$ cat src/rtl/pea_pkg.sv
// Shared PE-array types and constants: operand source select, collector FSM
// states and default sizing for the operand collector.
package pea_pkg;

    localparam int N_BITS         = 32;
    localparam int OPC_FIFO_DEPTH = 2;

    // Encoding 3 is unused and decodes as zero.
    typedef enum logic [1:0] {
        OP_SRC_STREAM = 2'd0,
        OP_SRC_CONST  = 2'd1,
        OP_SRC_ZERO   = 2'd2
    } op_src_t;

    typedef enum logic {
        OPC_IDLE = 1'b0,
        OPC_BUSY = 1'b1
    } opc_state_t;

    function automatic logic is_stream(input op_src_t sel);
        return sel == OP_SRC_STREAM;
    endfunction

endpackage

$ cat src/rtl/pe_operand_collector_if.sv
// Operand-collector bundle: A/B streams, operand select/config, FU loop-back
// and issue outputs. Signal suffixes are from the collector's point of view.
interface pe_operand_collector_if
    import pea_pkg::*;
#(
    parameter int N_BITS = pea_pkg::N_BITS
);
    logic              clear_i;
    op_src_t           a_sel_i;
    op_src_t           b_sel_i;
    logic [N_BITS-1:0] const_i;
    logic [N_BITS-1:0] a_i;
    logic [N_BITS-1:0] b_i;
    logic              a_valid_i;
    logic              b_valid_i;
    logic              a_ready_o;
    logic              b_ready_o;
    logic              acc_loopback_i;
    logic [N_BITS-1:0] fu_res_i;
    logic              long_op_i;
    logic              fu_valid_i;
    logic [N_BITS-1:0] a_o;
    logic [N_BITS-1:0] b_o;
    logic              ops_valid_o;
    logic              inflight_o;

    modport slave (
        input  clear_i, a_sel_i, b_sel_i, const_i, a_i, b_i, a_valid_i, b_valid_i,
               acc_loopback_i, fu_res_i, long_op_i, fu_valid_i,
        output a_ready_o, b_ready_o, a_o, b_o, ops_valid_o, inflight_o
    );

    modport master (
        output clear_i, a_sel_i, b_sel_i, const_i, a_i, b_i, a_valid_i, b_valid_i,
               acc_loopback_i, fu_res_i, long_op_i, fu_valid_i,
        input  a_ready_o, b_ready_o, a_o, b_o, ops_valid_o, inflight_o
    );

endinterface

$ cat src/rtl/opc_fifo.sv
// Small operand buffer: registered storage, combinational head, ready derived
// from count only so there is no valid-to-ready path.
module opc_fifo #(
    parameter int N_BITS = 32,
    parameter int DEPTH  = 2
) (
    input  logic                       clk_i,
    input  logic                       rst_n_i,
    input  logic                       clear_i,
    input  logic                       push_i,
    input  logic [N_BITS-1:0]          data_i,
    input  logic                       pop_i,
    output logic [N_BITS-1:0]          head_o,
    output logic [$clog2(DEPTH):0]     count_o,
    output logic                       full_o
);
    localparam int PW = $clog2(DEPTH);
    localparam int CW = PW + 1;

    logic [N_BITS-1:0] mem_q [DEPTH];
    logic [PW-1:0]     wr_ptr_q;
    logic [PW-1:0]     rd_ptr_q;
    logic [CW-1:0]     count_q;
    logic              do_push;
    logic              do_pop;

    assign full_o  = (count_q == CW'(DEPTH));
    assign do_push = push_i && !full_o && !clear_i;
    assign do_pop  = pop_i && (count_q != '0) && !clear_i;
    assign head_o  = mem_q[rd_ptr_q];
    assign count_o = count_q;

    // DEPTH is a power of two, so pointer overflow is the modulo wrap.
    always_ff @(posedge clk_i or negedge rst_n_i) begin
        if (!rst_n_i) begin
            wr_ptr_q <= '0;
            rd_ptr_q <= '0;
            count_q  <= '0;
        end else if (clear_i) begin
            wr_ptr_q <= '0;
            rd_ptr_q <= '0;
            count_q  <= '0;
        end else begin
            if (do_push) wr_ptr_q <= wr_ptr_q + 1'b1;
            if (do_pop)  rd_ptr_q <= rd_ptr_q + 1'b1;
            case ({do_push, do_pop})
                2'b10:   count_q <= count_q + 1'b1;
                2'b01:   count_q <= count_q - 1'b1;
                default: count_q <= count_q;
            endcase
        end
    end

    always_ff @(posedge clk_i) begin
        if (do_push) mem_q[wr_ptr_q] <= data_i;
    end

endmodule

$ cat src/rtl/pe_operand_collector.sv
// Collects an A/B operand pair for the FU, with constant/zero selection,
// accumulator loop-back on A and a busy flag that holds issue during long ops.
module pe_operand_collector
    import pea_pkg::*;
#(
    parameter int N_BITS     = pea_pkg::N_BITS,
    parameter int FIFO_DEPTH = OPC_FIFO_DEPTH
) (
    input  logic                    clk_i,
    input  logic                    rst_n_i,
    pe_operand_collector_if.slave   bus
);
    localparam int CW = $clog2(FIFO_DEPTH) + 1;

    logic [N_BITS-1:0] din    [2];
    logic [N_BITS-1:0] head   [2];
    logic [N_BITS-1:0] opnd   [2];
    logic [CW-1:0]     cnt    [2];
    op_src_t           sel    [2];
    logic [1:0]        push_req;
    logic [1:0]        pop;
    logic [1:0]        full;
    logic [1:0]        avail;
    logic              issue;
    opc_state_t        state_q;
    logic [N_BITS-1:0] acc_q;

    assign din[0]   = bus.a_i;
    assign din[1]   = bus.b_i;
    assign sel[0]   = bus.a_sel_i;
    assign sel[1]   = bus.b_sel_i;
    assign push_req = {bus.b_valid_i, bus.a_valid_i};

    genvar gi;
    generate
        for (gi = 0; gi < 2; gi++) begin : g_operand
            opc_fifo #(
                .N_BITS (N_BITS),
                .DEPTH  (FIFO_DEPTH)
            ) u_fifo (
                .clk_i   (clk_i),
                .rst_n_i (rst_n_i),
                .clear_i (bus.clear_i),
                .push_i  (push_req[gi]),
                .data_i  (din[gi]),
                .pop_i   (pop[gi]),
                .head_o  (head[gi]),
                .count_o (cnt[gi]),
                .full_o  (full[gi])
            );

            // An empty stream presents zero rather than stale storage.
            assign opnd[gi]  = is_stream(sel[gi]) ? ((cnt[gi] != '0) ? head[gi] : '0)
                             : (sel[gi] == OP_SRC_CONST) ? bus.const_i : '0;
            assign avail[gi] = !is_stream(sel[gi]) || (cnt[gi] != '0);
        end
    endgenerate

    assign issue = (avail[0] || bus.acc_loopback_i) && avail[1]
                   && (state_q == OPC_IDLE) && !bus.clear_i;

    // Loop-back replaces A entirely, so its buffer is left untouched.
    assign pop[0] = issue && is_stream(sel[0]) && !bus.acc_loopback_i;
    assign pop[1] = issue && is_stream(sel[1]);

    assign bus.a_o         = bus.acc_loopback_i ? acc_q : opnd[0];
    assign bus.b_o         = opnd[1];
    assign bus.a_ready_o   = !full[0];
    assign bus.b_ready_o   = !full[1];
    assign bus.ops_valid_o = issue;
    assign bus.inflight_o  = (state_q == OPC_BUSY);

    always_ff @(posedge clk_i or negedge rst_n_i) begin
        if (!rst_n_i) begin
            state_q <= OPC_IDLE;
            acc_q   <= '0;
        end else if (bus.clear_i) begin
            state_q <= OPC_IDLE;
            acc_q   <= '0;
        end else begin
            if (issue) acc_q <= bus.fu_res_i;
            case (state_q)
                OPC_IDLE: if (issue && bus.long_op_i) state_q <= OPC_BUSY;
                OPC_BUSY: if (bus.fu_valid_i)         state_q <= OPC_IDLE;
            endcase
        end
    end

endmodule

$ cat src/flat_wrapper.sv
// flat-port wrapper written by rule: the top's interface ports become plain ports
module pe_operand_collector_flat import pea_pkg::*;
#(
    parameter int N_BITS     = pea_pkg::N_BITS,
    parameter int FIFO_DEPTH = OPC_FIFO_DEPTH
)
  (clk_i, rst_n_i, bus_clear_i, bus_a_sel_i, bus_b_sel_i, bus_const_i, bus_a_i, bus_b_i, bus_a_valid_i, bus_b_valid_i, bus_acc_loopback_i, bus_fu_res_i, bus_long_op_i, bus_fu_valid_i, bus_a_ready_o, bus_b_ready_o, bus_a_o, bus_b_o, bus_ops_valid_o, bus_inflight_o);
  pe_operand_collector_if #(.N_BITS(N_BITS)) bus_i ();
  input  logic clk_i;
  input  logic rst_n_i;
  input wire logic [$bits(bus_i.clear_i)-1:0] bus_clear_i;
  input wire logic [$bits(bus_i.a_sel_i)-1:0] bus_a_sel_i;
  input wire logic [$bits(bus_i.b_sel_i)-1:0] bus_b_sel_i;
  input wire logic [$bits(bus_i.const_i)-1:0] bus_const_i;
  input wire logic [$bits(bus_i.a_i)-1:0] bus_a_i;
  input wire logic [$bits(bus_i.b_i)-1:0] bus_b_i;
  input wire logic [$bits(bus_i.a_valid_i)-1:0] bus_a_valid_i;
  input wire logic [$bits(bus_i.b_valid_i)-1:0] bus_b_valid_i;
  input wire logic [$bits(bus_i.acc_loopback_i)-1:0] bus_acc_loopback_i;
  input wire logic [$bits(bus_i.fu_res_i)-1:0] bus_fu_res_i;
  input wire logic [$bits(bus_i.long_op_i)-1:0] bus_long_op_i;
  input wire logic [$bits(bus_i.fu_valid_i)-1:0] bus_fu_valid_i;
  output wire logic [$bits(bus_i.a_ready_o)-1:0] bus_a_ready_o;
  output wire logic [$bits(bus_i.b_ready_o)-1:0] bus_b_ready_o;
  output wire logic [$bits(bus_i.a_o)-1:0] bus_a_o;
  output wire logic [$bits(bus_i.b_o)-1:0] bus_b_o;
  output wire logic [$bits(bus_i.ops_valid_o)-1:0] bus_ops_valid_o;
  output wire logic [$bits(bus_i.inflight_o)-1:0] bus_inflight_o;
  assign bus_i.clear_i = bus_clear_i;
  assign bus_i.a_sel_i = bus_a_sel_i;
  assign bus_i.b_sel_i = bus_b_sel_i;
  assign bus_i.const_i = bus_const_i;
  assign bus_i.a_i = bus_a_i;
  assign bus_i.b_i = bus_b_i;
  assign bus_i.a_valid_i = bus_a_valid_i;
  assign bus_i.b_valid_i = bus_b_valid_i;
  assign bus_i.acc_loopback_i = bus_acc_loopback_i;
  assign bus_i.fu_res_i = bus_fu_res_i;
  assign bus_i.long_op_i = bus_long_op_i;
  assign bus_i.fu_valid_i = bus_fu_valid_i;
  assign bus_a_ready_o = bus_i.a_ready_o;
  assign bus_b_ready_o = bus_i.b_ready_o;
  assign bus_a_o = bus_i.a_o;
  assign bus_b_o = bus_i.b_o;
  assign bus_ops_valid_o = bus_i.ops_valid_o;
  assign bus_inflight_o = bus_i.inflight_o;
  pe_operand_collector #(.N_BITS(N_BITS), .FIFO_DEPTH(FIFO_DEPTH)) u_core (.clk_i(clk_i), .rst_n_i(rst_n_i), .bus(bus_i));
endmodule
$ cat config.mk
export PLATFORM = ihp-sg13g2
export DESIGN_NAME = pe_operand_collector_flat
export DESIGN_NICKNAME = d
export VERILOG_FILES = /design/src/rtl/pea_pkg.sv /design/src/rtl/pe_operand_collector_if.sv /design/src/rtl/opc_fifo.sv /design/src/rtl/pe_operand_collector.sv /design/src/flat_wrapper.sv
export SDC_FILE = /design/constraint.sdc
export NUM_CORES = 1
export LEC_CHECK = 0
export BUFFER_PORTS_ARGS = -buffer_cell sg13g2_buf_2
export CAP_MARGIN = 20
export CORE_MARGIN = 30
export CORE_UTILIZATION = 50
export DETAILED_ROUTE_END_ITERATION = 16
export PLACE_DENSITY = 0.89
export SETUP_SLACK_MARGIN = 0.02
export SKIP_LAST_GASP = 1
export SYNTH_ARGS = -nofsm -noshare
export SYNTH_HDL_FRONTEND = slang
export SYNTH_SLANG_ARGS = --single-unit
export TNS_END_PERCENT = 1
$ cat constraint.sdc
create_clock -name clk_i -period 1 [get_ports clk_i]
set_clock_uncertainty 0.05 [all_clocks]
set_input_delay 0.2 -clock clk_i [delete_from_list [all_inputs] [get_ports clk_i]]
set_output_delay 0.2 -clock clk_i [all_outputs]
set_load 0.01 [all_outputs]
[Yosys cells after proc, flatten, opt, wreduce, memory -nomap -nowiden]
Memories as Yosys holds them, arrays and structs flattened.
Index checks and enable logic that the tools add are counted.
Operators by class
  add/sub/neg operators: 8
  div/mod/pow operators: 0
  equal/unequal tests: 8
  shifts and indexed selects: 0
  muxes and demuxes: 29
  reductions and logical operators: 35
  order comparisons: 0
  bitwise logic cells: 1
  multipliers: 0
Operator list (number)
  32-bit two-way mux: 9
  1-bit logical AND: 15
  1-bit two-way mux: 15
  2-bit nonzero test: 7
  2-bit by 1-bit == test with 1-bit output (second input constant): 4
  2-bit == test (second input constant): 4
  2-bit case mux with 2 select lines: 2
  1-bit logical NOT: 6
  3-bit nonzero test: 2
  1-bit adder (second input constant): 4
  2-bit by 1-bit adder with 2-bit output (second input constant): 2
  2-bit logical NOT: 2
  2-bit two-way mux: 2
  2-bit by 1-bit subtractor with 2-bit output (second input constant): 2
  1-bit logical OR: 3
  1-bit case mux with 2 select lines: 1
  1-bit NOT: 1
Storage, ports and cells
  flip-flop bits (word level): 41
  bits of input ports: 140
  memory bits (writable): 128
  memory bits (read-only): 0
  word-level logic and storage cells: 91
  memories kept: 2
  bits in latches: 0
  output and inout port bits: 68
Memories
  u_core.g_operand[0].u_fifo.mem_q: words 2, bits a word 32, rd ports 1, clocked after memory_dff 0, write ports 1, RTL line opc_fifo.sv:20  | logic [N_BITS-1:0] mem_q [DEPTH];
  u_core.g_operand[1].u_fifo.mem_q: words 2, bits a word 32, rd ports 1, clocked after memory_dff 0, write ports 1, RTL line opc_fifo.sv:20

[Logic depth before layout (Yosys ltp)]
Gate-level depths: netlist of run 1.
  depth in word-level cells: 14
  depth in mapped cells: 9
  depth with buffers taken out: 4

[Cells and area by module]
Synthesis of run 1 repeated with hierarchy kept, for this count alone.
Unflattened totals
  cell total of the unflattened synthesis: 735
  area total of the unflattened synthesis: 15365.5 µm²
Modules (own cells, without submodules)
  opc_fifo at u_core.g_operand[1].u_fifo: sequential area each 3331.2 µm², cells each 199, times used 1, area an instance 5463.2 µm²
  opc_fifo at u_core.g_operand[0].u_fifo: sequential area each 3331.2 µm², cells each 200, times used 1, area an instance 5455.8 µm²
  pe_operand_collector: sequential area each 1616.6 µm², cells each 336, times used 1, area an instance 4446.5 µm²

[Worst setup path after synthesis of run 1]
OpenSTA, ideal clock, no wires.
  path type: in2reg
  from: in bus_clear_i
  to: reg u_core.acc_q[20]
  cell stages on the path: 9
  buffers on the path: 5
  required time: 0.831 ns
  slack: -0.124 ns
  library setup time: 0.119 ns
  data arrival time: 0.955 ns
  cells stage by stage: buf_8 -> or2_1 -> buf_4 -> a221oi_1 -> buf_4 -> buf_16 -> buf_16 -> nor3_2 -> a21o_1
On the way
  word-level cells in the longest chain between the ends: 3
  elaborated cells between the ends (all ways): 4
  those cells by class: mux: 1; reduce/logical: 3
RTL lines
  start: declaration: RTL line flat_wrapper.sv:11  | input wire logic [$bits(bus_i.clear_i)-1:0] bus_clear_i;
  1-bit logical NOT: RTL line pe_operand_collector.sv:60  | && (state_q == OPC_IDLE) && !bus.clear_i;
  1-bit logical AND: RTL line pe_operand_collector.sv:60
  2-bit nonzero test (no line)
  end signal: assignment: RTL line pe_operand_collector.sv:81  | if (issue) acc_q <= bus.fu_res_i;
  end: declaration: RTL line pe_operand_collector.sv:26  | logic [N_BITS-1:0] acc_q;
Parallel ways exist; a longest one is shown, timed or not.
A chain may end at the register's enable or synchronous reset.

[Worst setup path after layout of run 1]
  from: reg u_core.g_operand[0].u_fifo.count_q[1]
  to: out bus_a_o[29]
On the way
  word-level cells in the longest chain between the ends: 4
RTL lines
  start: declaration: RTL line opc_fifo.sv:23  | logic [CW-1:0] count_q;
  start signal: assignment: RTL line opc_fifo.sv:47  | 2'b10: count_q <= count_q + 1'b1;
  start signal: assignment: RTL line opc_fifo.sv:48  | 2'b01: count_q <= count_q - 1'b1;
  start signal: assignment: RTL line opc_fifo.sv:49  | default: count_q <= count_q;
  2-bit nonzero test: RTL line pe_operand_collector.sv:53  | assign opnd[gi] = is_stream(sel[gi]) ? ((cnt[gi] != '0) ? head[gi] : '0)
  32-bit two-way mux (2 in a row): RTL line pe_operand_collector.sv:53
  32-bit two-way mux: RTL line pe_operand_collector.sv:66  | assign bus.a_o = bus.acc_loopback_i ? acc_q : opnd[0];
  end: declaration: RTL line flat_wrapper.sv:25  | output wire logic [$bits(bus_i.a_o)-1:0] bus_a_o;
No other way between the ends.

==> results.sh, run 1 <==
export IMPL_status="complete, but fails checks"
export IMPL_violations="fanout limit, setup timing"
export IMPL_vias=7872
export IMPL_start_util_pct=50.6
export IMPL_synth_top_cell_area_share_pct=53.7
export IMPL_rsz0062_at_grt="true"
export IMPL_drv_slew=0
export IMPL_die_area_um2=55500
export IMPL_die_w_um=236
export IMPL_ys_seq_elements=169
export IMPL_stdcell_area_um2=22500
export IMPL_synth_area_um2=15400
export IMPL_grt_max_degree=17
export IMPL_drt_wirelength_per_cell_um=34.9
export IMPL_grt_pass1_wl_mm=64.3
export IMPL_clkTransAtPathRegs_ns=0.03
export IMPL_grt_pass1_vias=8045
export IMPL_tritoncts="built"
export IMPL_synth_distinct_cells=32
export IMPL_placed_area_um2=19200
export IMPL_place_ws_ns=-0.351
export IMPL_hold_viol=0
export IMPL_core_um2=30500
export IMPL_synth_ff_type="dfrbpq_1"
export IMPL_leakage_nw=733
export IMPL_placed_cells=1131
export IMPL_setup_violations=234
export IMPL_hp_class="input port to flop"
export IMPL_root_buffer="buf_8"
export IMPL_num_fill_cells=1169
export IMPL_cts_max_level=5
export IMPL_synth_area_per_cell_um2=21.7
export IMPL_worstSetupStartpointType="flop"
export IMPL_synthCells=710
export IMPL_viasPerCell=6.10
export IMPL_metal2Wirelength_mm=24.1
export IMPL_n_tap_cell=0
export IMPL_arrival_ns=1.29
export IMPL_period_share_pct=154
export IMPL_p_total_w=0.0226
export IMPL_cts_buffers=49
export IMPL_clock_latency_ns=0.37
export IMPL_netlist_top_cells_area="dfrbpq_1, mux2_1, a221oi_1, a21o_1, a21oi_1"
export IMPL_drc=0
export IMPL_fin_ws_ns=-0.544
export IMPL_yosys_area_top_type="dfrbpq_1"
export IMPL_first_iter_violations=795
export IMPL_clock_sinks=169
export IMPL_antenna_found_initial=0
export IMPL_gp_congestion=0.549
export IMPL_endpoint_kind="primary output"
export IMPL_stdcell_count=1290
export IMPL_first_pass_iters=5
export IMPL_path_class="flop to primary output"
export IMPL_die_h_um=236
export IMPL_drv_fanout=1
export IMPL_io_pins=208
export IMPL_period_minus_slack_ns=1.54
export IMPL_drive_gt1_share_pct=26.9
export IMPL_grt_overflow=0
export IMPL_clk_path_buf_depth=3
export IMPL_rows=46
export IMPL_fin_nets=1423
export IMPL_slew_headroom_pct=89.4
export IMPL_cp_max_fo=7
export IMPL_utilization_pct=73.9
export IMPL_routed_wl_metal3_mm=16.6
export IMPL_powerDensity_nw_per_um2=1010
export IMPL_io_buffers=207
export IMPL_final_antenna_net_count=0
export IMPL_areaGrowthSynthToFinish_pct=46.0
export IMPL_hpwl_mm=32.2
export IMPL_max_freq_mhz=648
export IMPL_worstMarginPinSlew_ns=0.266
export IMPL_synth_seq_area_share_pct=53.7
export IMPL_peakVddDrop_mv=18.3
export IMPL_insertedDiodeCount=0
export IMPL_wl_mm=45.1
export IMPL_track_usage_pct=10.6
export IMPL_required_ns=0.75
export IMPL_wl_metal4_mm=4.41
export IMPL_yosys_warnings=1
export IMPL_maxCapViolCount=0
-- synth_stat cells (3+ instances only) --
library cell	number
mux2_1	194
dfrbpq_1	169
inv_1	67
a21oi_1	41
a21o_1	33
a221oi_1	33
a22oi_1	32
nor3_1	29
buf_1	23
buf_2	18
buf_8	12
nor3_2	9
o21ai_1	7
nor2b_1	5
buf_4	4
nand3b_1	4
nor2_1	4
nand2_1	3
-- power breakdown --
part	switching, W	internal (W)	total (W)
Sequential	0.000660	0.0114	0.0121
Combinational	0.00140	0.00201	0.00342
Clock	0.00233	0.00477	0.00711
Total	0.00440	0.0182	0.0226
-- through the flow --
| step | hold slack (ns) | setup TNS [ns] |
|---|---|---|
| after CTS | 0.0666 | -57.28 |
| after global placement | 0.258 | -37.16 |
| after floorplan | 0.231 | -13.93 |
| after detailed placement | 0.260 | -42.72 |
| after global routing | 0.0996 | -75.76 |
| final | 0.108 | -61.56 |
-- state kept, by name (all words and copies together) (netlist names) --
name	count
u_core.acc_q	32
u_core.bus.inflight_o	1
u_core.g_operand.u_fifo.count_o	4
u_core.g_operand.u_fifo.mem_q	128
u_core.g_operand.u_fifo.rd_ptr_q	2
u_core.g_operand.u_fifo.wr_ptr_q	2
-- kinds of logic (layout without fill, tap and decap cells) --
logic type / count (synthesis) / count (layout) / share of synthesized area (%)
xor gates and xnor gates: 2 / 2 / 0.188
muxes: 194 / 194 / 22.8
DFF: 169 / 169 / 53.7
buffers and inverters: 126 / 579 / 7.31
and+or+nand+nor: 72 / 72 / 5.00
AOI/OAI and AO/OA: 146 / 146 / 10.9
other: 1 / 128 / 0.0471
-- critical path, stage by stage (launching register included) --
cell and delay [ns]:
dfrbpq_2 0.19, nor2_2 0.10, nor2_2 0.07, buf_1 0.15
a221oi_1 0.21, a21oi_1 0.08, buf_2 0.11
-- metal layers --
metal / global-route usage [%] / share of wire, % / up-vias
Metal1: - / - / 3742
Metal2: 28.4 / 53 / 3628
Metal3: 13.9 / 37 / 498
Metal4: 1.94 / 9.8 / 4
Metal5: 0 / 0.020 / -
-- layout by cell type, fill, tap and decap left out, types with 3 or more instances in the layout --
cell | netlist | routed
a21o_1 | 33 | 33
a21oi_1 | 41 | 41
a221oi_1 | 33 | 33
a22oi_1 | 32 | 32
buf_1 | 23 | 77
buf_16 | 2 | 20
buf_2 | 18 | 230
buf_4 | 4 | 13
buf_8 | 12 | 64
dfrbpq_1 | 169 | 167
dlygate4sd3_1 | 0 | 99
inv_1 | 67 | 76
mux2_1 | 194 | 194
nand2_1 | 3 | 3
nand3b_1 | 4 | 4
nor2_1 | 4 | 3
nor2_2 | 2 | 3
nor2b_1 | 5 | 4
nor3_1 | 29 | 29
nor3_2 | 9 | 9
o21ai_1 | 7 | 7
tiehi | 1 | 128
-- what timing repair did --
item / CTS / global route
endpoints found under the setup margin: 230 / 236
gates resized for setup: 6 / 5
setup buffers: 2 / 0
endpoints found under the hold margin: 161 / 0
hold buffers: 99 / 0
pin swaps: 1 / 5
-- final cells by class --
type / count / area, um2 / area share, %
multi-input combinational: 414 / 6010 / 26.7
sequential: 169 / 8280 / 36.8
inverter: 67 / 365 / 1.62
clock inverter: 9 / 49.0 / 0.218
clock buffer: 49 / 1500 / 6.68
tie: 128 / 929 / 4.13
timing repair buffer: 454 / 5360 / 23.8
-- path summary, 6_finish.rpt --
kind | startpoint | end | slack [ns] | cells past startpoint
worst max register to register | u_core.g_operand[1].u_fifo.count_o[0]$_DFFE_PN0P_ | u_core.acc_q[27]$_DFFE_PN0P_ | -0.35 | 7
worst min-delay path | bus_b_valid_i | u_core.g_operand[1].u_fifo.wr_ptr_q$_DFFE_PN0P_ | 0.11 | 4
worst max-delay path | u_core.g_operand[0].u_fifo.count_o[1]$_DFFE_PN0P_ | bus_a_o[29] | -0.54 | 6
worst min register to register | u_core.g_operand[0].u_fifo.mem_q[0][18]$_DFFE_PP_ | u_core.g_operand[0].u_fifo.mem_q[0][18]$_DFFE_PP_ | 0.27 | 1
max in group asynchronous | rst_n_i | u_core.acc_q[5]$_DFFE_PN0P_ | 0.20 | 3
min in group asynchronous | rst_n_i | u_core.acc_q[10]$_DFFE_PN0P_ | 0.37 | 2
(Power assumes the default switching activity.)
==> inputs of run 2 (changes only) <==
==> constraint.sdc (replaced) <==
create_clock -name clk_i -period 1 [get_ports clk_i]
set_clock_uncertainty 0.05 [all_clocks]
set_input_delay 0.05 -clock clk_i [delete_from_list [all_inputs] [get_ports clk_i]]
set_output_delay 0.05 -clock clk_i [all_outputs]
set_load 0.01 [all_outputs]
==> results.sh, run 2 (synthesized netlist as in run 1, its figures left out) <==
export IMPL_drv_fanout=1
export IMPL_slew_headroom_pct=90.5
export IMPL_swShare_pct=19.6
export IMPL_grt_pass1_wl_mm=65.2
export IMPL_die_area_um2=55500
export IMPL_wl_mm=46.1
export IMPL_violations="fanout limit, setup timing"
export IMPL_path_class="flop to primary output"
export IMPL_switchingPower_w=0.00444
export IMPL_first_pass_iters=4
export IMPL_drc=0
export IMPL_io_pins=208
export IMPL_grt_max_degree=17
export IMPL_hpwl_mm=31.3
export IMPL_rows=46
export IMPL_rsz0062_at_grt="true"
export IMPL_wl_metal4_mm=4.34
export IMPL_period_share_pct=145
export IMPL_regMostFlops="u_core.g_operand.u_fifo.mem_q"
export IMPL_path_cells="buf_16 > buf_1 > mux2_1 > a221oi_1 > a21oi_1 > buf_2"
export IMPL_setup_violations=222
export IMPL_min_path_cells=5
export IMPL_clkPwrFrac_pct=31.5
export IMPL_cp_max_fo=8
export IMPL_r2r_cells=8
export IMPL_reg2reg_setup_slack_ns=-0.43
export IMPL_cts_max_level=5
export IMPL_r2r_start="u_core.g_operand[0].u_fifo.count_o[0]$_DFFE_PN0P_"
export IMPL_final_antenna_net_count=0
export IMPL_drv_slew=0
export IMPL_place_ws_ns=-0.181
export IMPL_areaGrowthSynthToFinish_pct=46.7
export IMPL_die_w_um=236
export IMPL_leakage_nw=736
export IMPL_min_delay_start="bus_clear_i"
export IMPL_antenna_found_initial=0
export IMPL_hold_viol=0
export IMPL_clkTransAtPathRegs_ns=0.03
export IMPL_endpoint_kind="primary output"
export IMPL_io_buffers=207
export IMPL_period_minus_slack_ns=1.45
export IMPL_num_fill_cells=1123
export IMPL_p_int_w=0.0182
export IMPL_arrival_ns=1.35
export IMPL_grt_overflow=0
export IMPL_fin_ws_ns=-0.449
export IMPL_status="complete, but fails checks"
export IMPL_cts_buffers=49
export IMPL_n_tap_cell=0
export IMPL_p_seq_share_pct=53.5
export IMPL_insertedDiodeCount=0
export IMPL_min_to="u_core.g_operand[1].u_fifo.mem_q[0][21]$_DFFE_PP_"
export IMPL_drt_wirelength_per_cell_um=35.6
export IMPL_worstMarginPinSlew_ns=0.239
export IMPL_holdWs_ns=0.0887
export IMPL_first_iter_violations=814
export IMPL_powerDensity_nw_per_um2=1000
export IMPL_rr_endpoint="u_core.acc_q[29]$_DFFE_PN0P_"
export IMPL_drive_gt1_share_pct=27.4
export IMPL_worstSetupStartpointType="flop"
export IMPL_metal2Wirelength_mm=24.7
export IMPL_mostFrequentLayoutCell="buf_2"
export IMPL_vias=7972
export IMPL_routed_wl_metal3_mm=17.0
export IMPL_clock_latency_ns=0.37
export IMPL_track_usage_pct=10.7
export IMPL_max_freq_mhz=690
export IMPL_p_comb_share_pct=15.1
export IMPL_worst_path_buf_inv=3
export IMPL_max_stage_delay_ns=0.21
export IMPL_clock_sinks=169
export IMPL_core_um2=30500
export IMPL_p_total_w=0.0227
export IMPL_gp_congestion=0.561
export IMPL_hp_class="input port to flop"
export IMPL_start_util_pct=50.6
export IMPL_required_ns=0.90
export IMPL_fin_nets=1427
export IMPL_utilization_pct=74.2
export IMPL_final_cell_mix="buf_2, mux2_1, dfrbpq_1, tiehi, dlygate4sd3_1"
export IMPL_critPathTopFamily="compound AO/OA/AOI/OAI gates"
export IMPL_crit_path_top_delay_cell="dfrbpq_2"
export IMPL_viasPerCell=6.16
export IMPL_peakVddDrop_mv=17.3
export IMPL_largest_reg_flops=128
export IMPL_grt_pass1_vias=8066
export IMPL_die_h_um=236
export IMPL_maxCapViolCount=0
export IMPL_tritoncts="built"
export IMPL_root_buffer="buf_8"
export IMPL_clk_path_buf_depth=3
[run 2: cell types whose count changed in the layout (fill, tap and decap cells not counted)]
cell	delta
a21oi_1	-3
a21oi_2	+3
buf_1	-4
buf_16	+1
buf_2	+3
buf_8	-3
dfrbpq_1	-3
dfrbpq_2	+3
dlygate4sd3_1	+7
[run 2: stage by stage]
step                area (um2)  cells  setup TNS (ns)
floorplan                16300    837           -6.01
global placement         19100   1116           -4.36
detailed placement       19100   1116           -8.44
CTS                      22500   1289          -34.43
global route             22600   1294          -52.12
finish                   22600   1294          -43.49
[run 2: worst reg2reg max path: cells and delay by family (launching register included)]
| kind | cells | stage delay [ns] |
|---|---|---|
| flip-flops | 1 | 0.20 |
| AND/OR/NAND/NOR | 2 | 0.11 |
| AO/OA/AOI/OAI | 2 | 0.35 |
| buffers and inverters | 4 | 0.62 |
[run 2: what timing repair did]
item	4_1_cts	5_1_grt
hold buffers	106	0
setup buffers	9	5
pin swaps	11	3
setup endpoints to repair	217	225
resized for setup	13	6
hold endpoints to repair	174	0
[run 2: area by class of cell]
cell class / count / area [um2] / area share, %
Sequential cell: 169 / 8290 / 36.7
Clock buffer: 49 / 1500 / 6.65
Clock inverter: 9 / 49.0 / 0.217
Tie cell: 128 / 929 / 4.11
Timing Repair Buffer: 458 / 5450 / 24.1
Multi-Input combinational cell: 414 / 6030 / 26.6
Inverter: 67 / 365 / 1.61
[run 2: worst max-delay path by stage]
stage,startpoint,end,slack [ns],depth (start not counted)
2_1_floorplan,u_core.g_operand[0].u_fifo.count_o[0]$_DFFE_PN0P_,u_core.g_operand[0].u_fifo.mem_q[0][10]$_DFFE_PP_,-0.09,5
3_3_place_gp,u_core.g_operand[1].u_fifo.count_o[1]$_DFFE_PN0P_,u_core.acc_q[8]$_DFFE_PN0P_,-0.12,6
3_5_place_dp,u_core.g_operand[1].u_fifo.count_o[1]$_DFFE_PN0P_,u_core.acc_q[7]$_DFFE_PN0P_,-0.18,6
4_1_cts,u_core.g_operand[0].u_fifo.rd_ptr_q$_DFFE_PN0P_,bus_a_o[21],-0.39,6
5_1_grt,u_core.g_operand[0].u_fifo.rd_ptr_q$_DFFE_PN0P_,bus_a_o[10],-0.49,6
6_report,u_core.g_operand[0].u_fifo.rd_ptr_q$_DFFE_PN0P_,bus_a_o[14],-0.45,6
[run 2: metal layers]
layer   track usage [%]  share of wire (%)
Metal2             28.8                 53
Metal3             14.1                 37
Metal4             1.85                9.4
Metal5           0.0691               0.22
[run 2: power by group through the flow]
stage	sequential [W]	combinational, W	clock [W]
2_1_floorplan	0.0119	0.00201	0
3_3_place_gp	0.0120	0.00285	0
3_5_place_dp	0.0121	0.00293	0
4_1_cts	0.0121	0.00328	0.00707
5_1_grt	0.0122	0.00365	0.00748
6_report	0.0121	0.00342	0.00713
==> inputs of run 3 (changes only) <==
--- a/config.mk
+++ b/config.mk
@@ -8,9 +8,9 @@
 export BUFFER_PORTS_ARGS = -buffer_cell sg13g2_buf_2
 export CAP_MARGIN = 20
 export CORE_MARGIN = 30
-export CORE_UTILIZATION = 50
+export CORE_UTILIZATION = 45
 export DETAILED_ROUTE_END_ITERATION = 16
-export PLACE_DENSITY = 0.89
+export PLACE_DENSITY = 0.82
 export SETUP_SLACK_MARGIN = 0.02
 export SKIP_LAST_GASP = 1
 export SYNTH_ARGS = -nofsm -noshare
==> constraint.sdc (replaced) <==
create_clock -name clk_i -period 1 [get_ports clk_i]
set_clock_uncertainty 0.05 [all_clocks]
set_input_delay 0.05 -clock clk_i [delete_from_list [all_inputs] [get_ports clk_i]]
set_output_delay 0.05 -clock clk_i [all_outputs]
set_load 0.02 [all_outputs]
==> results.sh, run 3 (synthesized netlist as in run 1, its figures left out) <==
export IMPL_max_stage_delay_ns=0.23
export IMPL_wl_metal4_mm=3.48
export IMPL_path_class="flop to primary output"
export IMPL_final_antenna_net_count=0
export IMPL_first_pass_iters=5
export IMPL_regMostFlops="u_core.g_operand.u_fifo.mem_q"
export IMPL_arrival_ns=1.39
export IMPL_mostFrequentLayoutCell="buf_2"
export IMPL_fin_ws_ns=-0.494
export IMPL_die_w_um=245
export IMPL_path_cells="buf_8 > buf_1 > mux2_1 > a221oi_1 > a21oi_2 > buf_2"
export IMPL_max_freq_mhz=669
export IMPL_start_util_pct=46.0
export IMPL_drc=0
export IMPL_root_buffer="buf_8"
export IMPL_period_share_pct=149
export IMPL_placed_cells=1121
export IMPL_worstMarginPinSlew_ns=0.253
export IMPL_hp_class="input port to flop"
export IMPL_fin_nets=1435
export IMPL_period_minus_slack_ns=1.49
export IMPL_tritoncts="built"
export IMPL_metal2Wirelength_mm=23.4
export IMPL_n_tap_cell=0
export IMPL_antenna_found_initial=0
export IMPL_io_pins=208
export IMPL_grt_pass1_vias=7908
export IMPL_clk_path_buf_depth=3
export IMPL_crit_path_top_delay_cell="a221oi_1"
export IMPL_grt_overflow=0
export IMPL_setup_violations=230
export IMPL_peakVddDrop_mv=20.2
export IMPL_worstSetupStartpointType="flop"
export IMPL_seq_area_um2=8290
export IMPL_wl_mm=43.6
export IMPL_vias=7699
export IMPL_largest_reg_flops=128
export IMPL_die_h_um=245
export IMPL_multiInputGateArea_um2=6020
export IMPL_rows=48
export IMPL_areaGrowthSynthToFinish_pct=46.8
export IMPL_critPathTopFamily="compound AO/OA/AOI/OAI gates"
export IMPL_cts_max_level=5
export IMPL_first_iter_violations=732
export IMPL_clock_latency_ns=0.37
export IMPL_clock_sinks=169
export IMPL_stdcell_count=1303
export IMPL_rsz0062_at_grt="true"
export IMPL_status="complete, but fails checks"
export IMPL_required_ns=0.90
export IMPL_drv_fanout=1
export IMPL_p_total_w=0.0226
export IMPL_gp_congestion=0.546
export IMPL_cts_buffers=49
export IMPL_grt_pass1_wl_mm=62.9
export IMPL_drt_wirelength_per_cell_um=33.4
export IMPL_viasPerCell=5.91
export IMPL_hold_viol=0
export IMPL_core_um2=33500
export IMPL_hpwl_mm=31.8
export IMPL_endpoint_kind="primary output"
export IMPL_cp_max_fo=6
export IMPL_clkTransAtPathRegs_ns=0.03
export IMPL_maxCapViolCount=0
export IMPL_routed_wl_metal3_mm=16.6
export IMPL_die_area_um2=60100
export IMPL_violations="fanout limit, setup timing"
export IMPL_powerDensity_nw_per_um2=999
export IMPL_slew_headroom_pct=89.9
export IMPL_final_cell_mix="buf_2, mux2_1, dfrbpq_1, tiehi, dlygate4sd3_1"
export IMPL_io_buffers=207
export IMPL_drv_slew=0
export IMPL_worst_path_buf_inv=3
export IMPL_track_usage_pct=9.31
export IMPL_holdWs_ns=0.0383
export IMPL_drive_gt1_share_pct=27.3
export IMPL_num_fill_cells=1443
export IMPL_grt_max_degree=17
export IMPL_leakage_nw=910
export IMPL_insertedDiodeCount=0
[run 3: layer usage]
metal | part of all wire (%) | vias to the layer above | track usage (%)
Metal1 | - | 3750 | -
Metal2 | 54 | 3579 | 24.5
Metal3 | 38 | 366 | 12.9
Metal4 | 8.0 | 4 | 1.17
Metal5 | 0.034 | - | 0
[run 3: layout make-up]
class,instances,share of cell area [%]
clock inverters,9,0.216
inverters,67,1.61
tie cells,128,4.11
flip-flops and latches,169,36.6
clock buffers,50,6.68
repair buffers,466,24.2
multi-input cells,414,26.6
[run 3: repair_timing]
item / in CTS / in global routing
pin swaps: 5 / 3
setup buffers: 4 / 15
gates resized for setup: 10 / 6
endpoints found under the hold margin: 177 / 0
hold buffers: 104 / 0
endpoints found under the setup margin: 228 / 234
[run 3: where the power goes]
part | switching, W | internal, W
clock network | 0.00231 | 0.00478
logic | 0.00142 | 0.00202
registers | 0.000638 | 0.0114
[run 3: worst paths after layout]
check                                                               endpoint  slack (ns)                                         startpoint  cells past startpoint
setup / recovery                                                 bus_a_o[20]       -0.49    u_core.g_operand[0].u_fifo.rd_ptr_q$_DFFE_PN0P_                      6
setup reg to reg                                u_core.acc_q[31]$_DFFE_PN0P_       -0.31  u_core.g_operand[0].u_fifo.count_o[0]$_DFFE_PN0P_                      8
max in group asynchronous                       u_core.acc_q[11]$_DFFE_PN0P_        0.20                                            rst_n_i                      4
min in group asynchronous                       u_core.acc_q[15]$_DFFE_PN0P_        0.27                                            rst_n_i                      2
hold reg to reg            u_core.g_operand[0].u_fifo.mem_q[0][19]$_DFFE_PP_        0.26  u_core.g_operand[0].u_fifo.mem_q[0][19]$_DFFE_PP_                      1
hold / removal             u_core.g_operand[0].u_fifo.count_o[0]$_DFFE_PN0P_        0.04                                      bus_a_valid_i                      5
[run 3: metrics by stage]
stage	setup WS (ns)	setup TNS, ns	area (um2)	util, %
final	-0.494	-40.92	22600	67.5
after global routing	-0.551	-56.76	22600	67.5
after CTS	-0.405	-31.40	22500	67.0
after detailed placement	-0.265	-8.18	19100	57.0
after global placement	-0.0462	-2.67	19100	57.0
after floorplan	-0.111	-9.82	16300	-
[run 3: worst reg2reg max path: cells and delay by family (launching register included)]
family | cells | stage delay (ns)
buffers and inverters | 4 | 0.53
AO/OA/AOI/OAI | 2 | 0.31
AND/OR/NAND/NOR | 2 | 0.10
flip-flops | 1 | 0.20
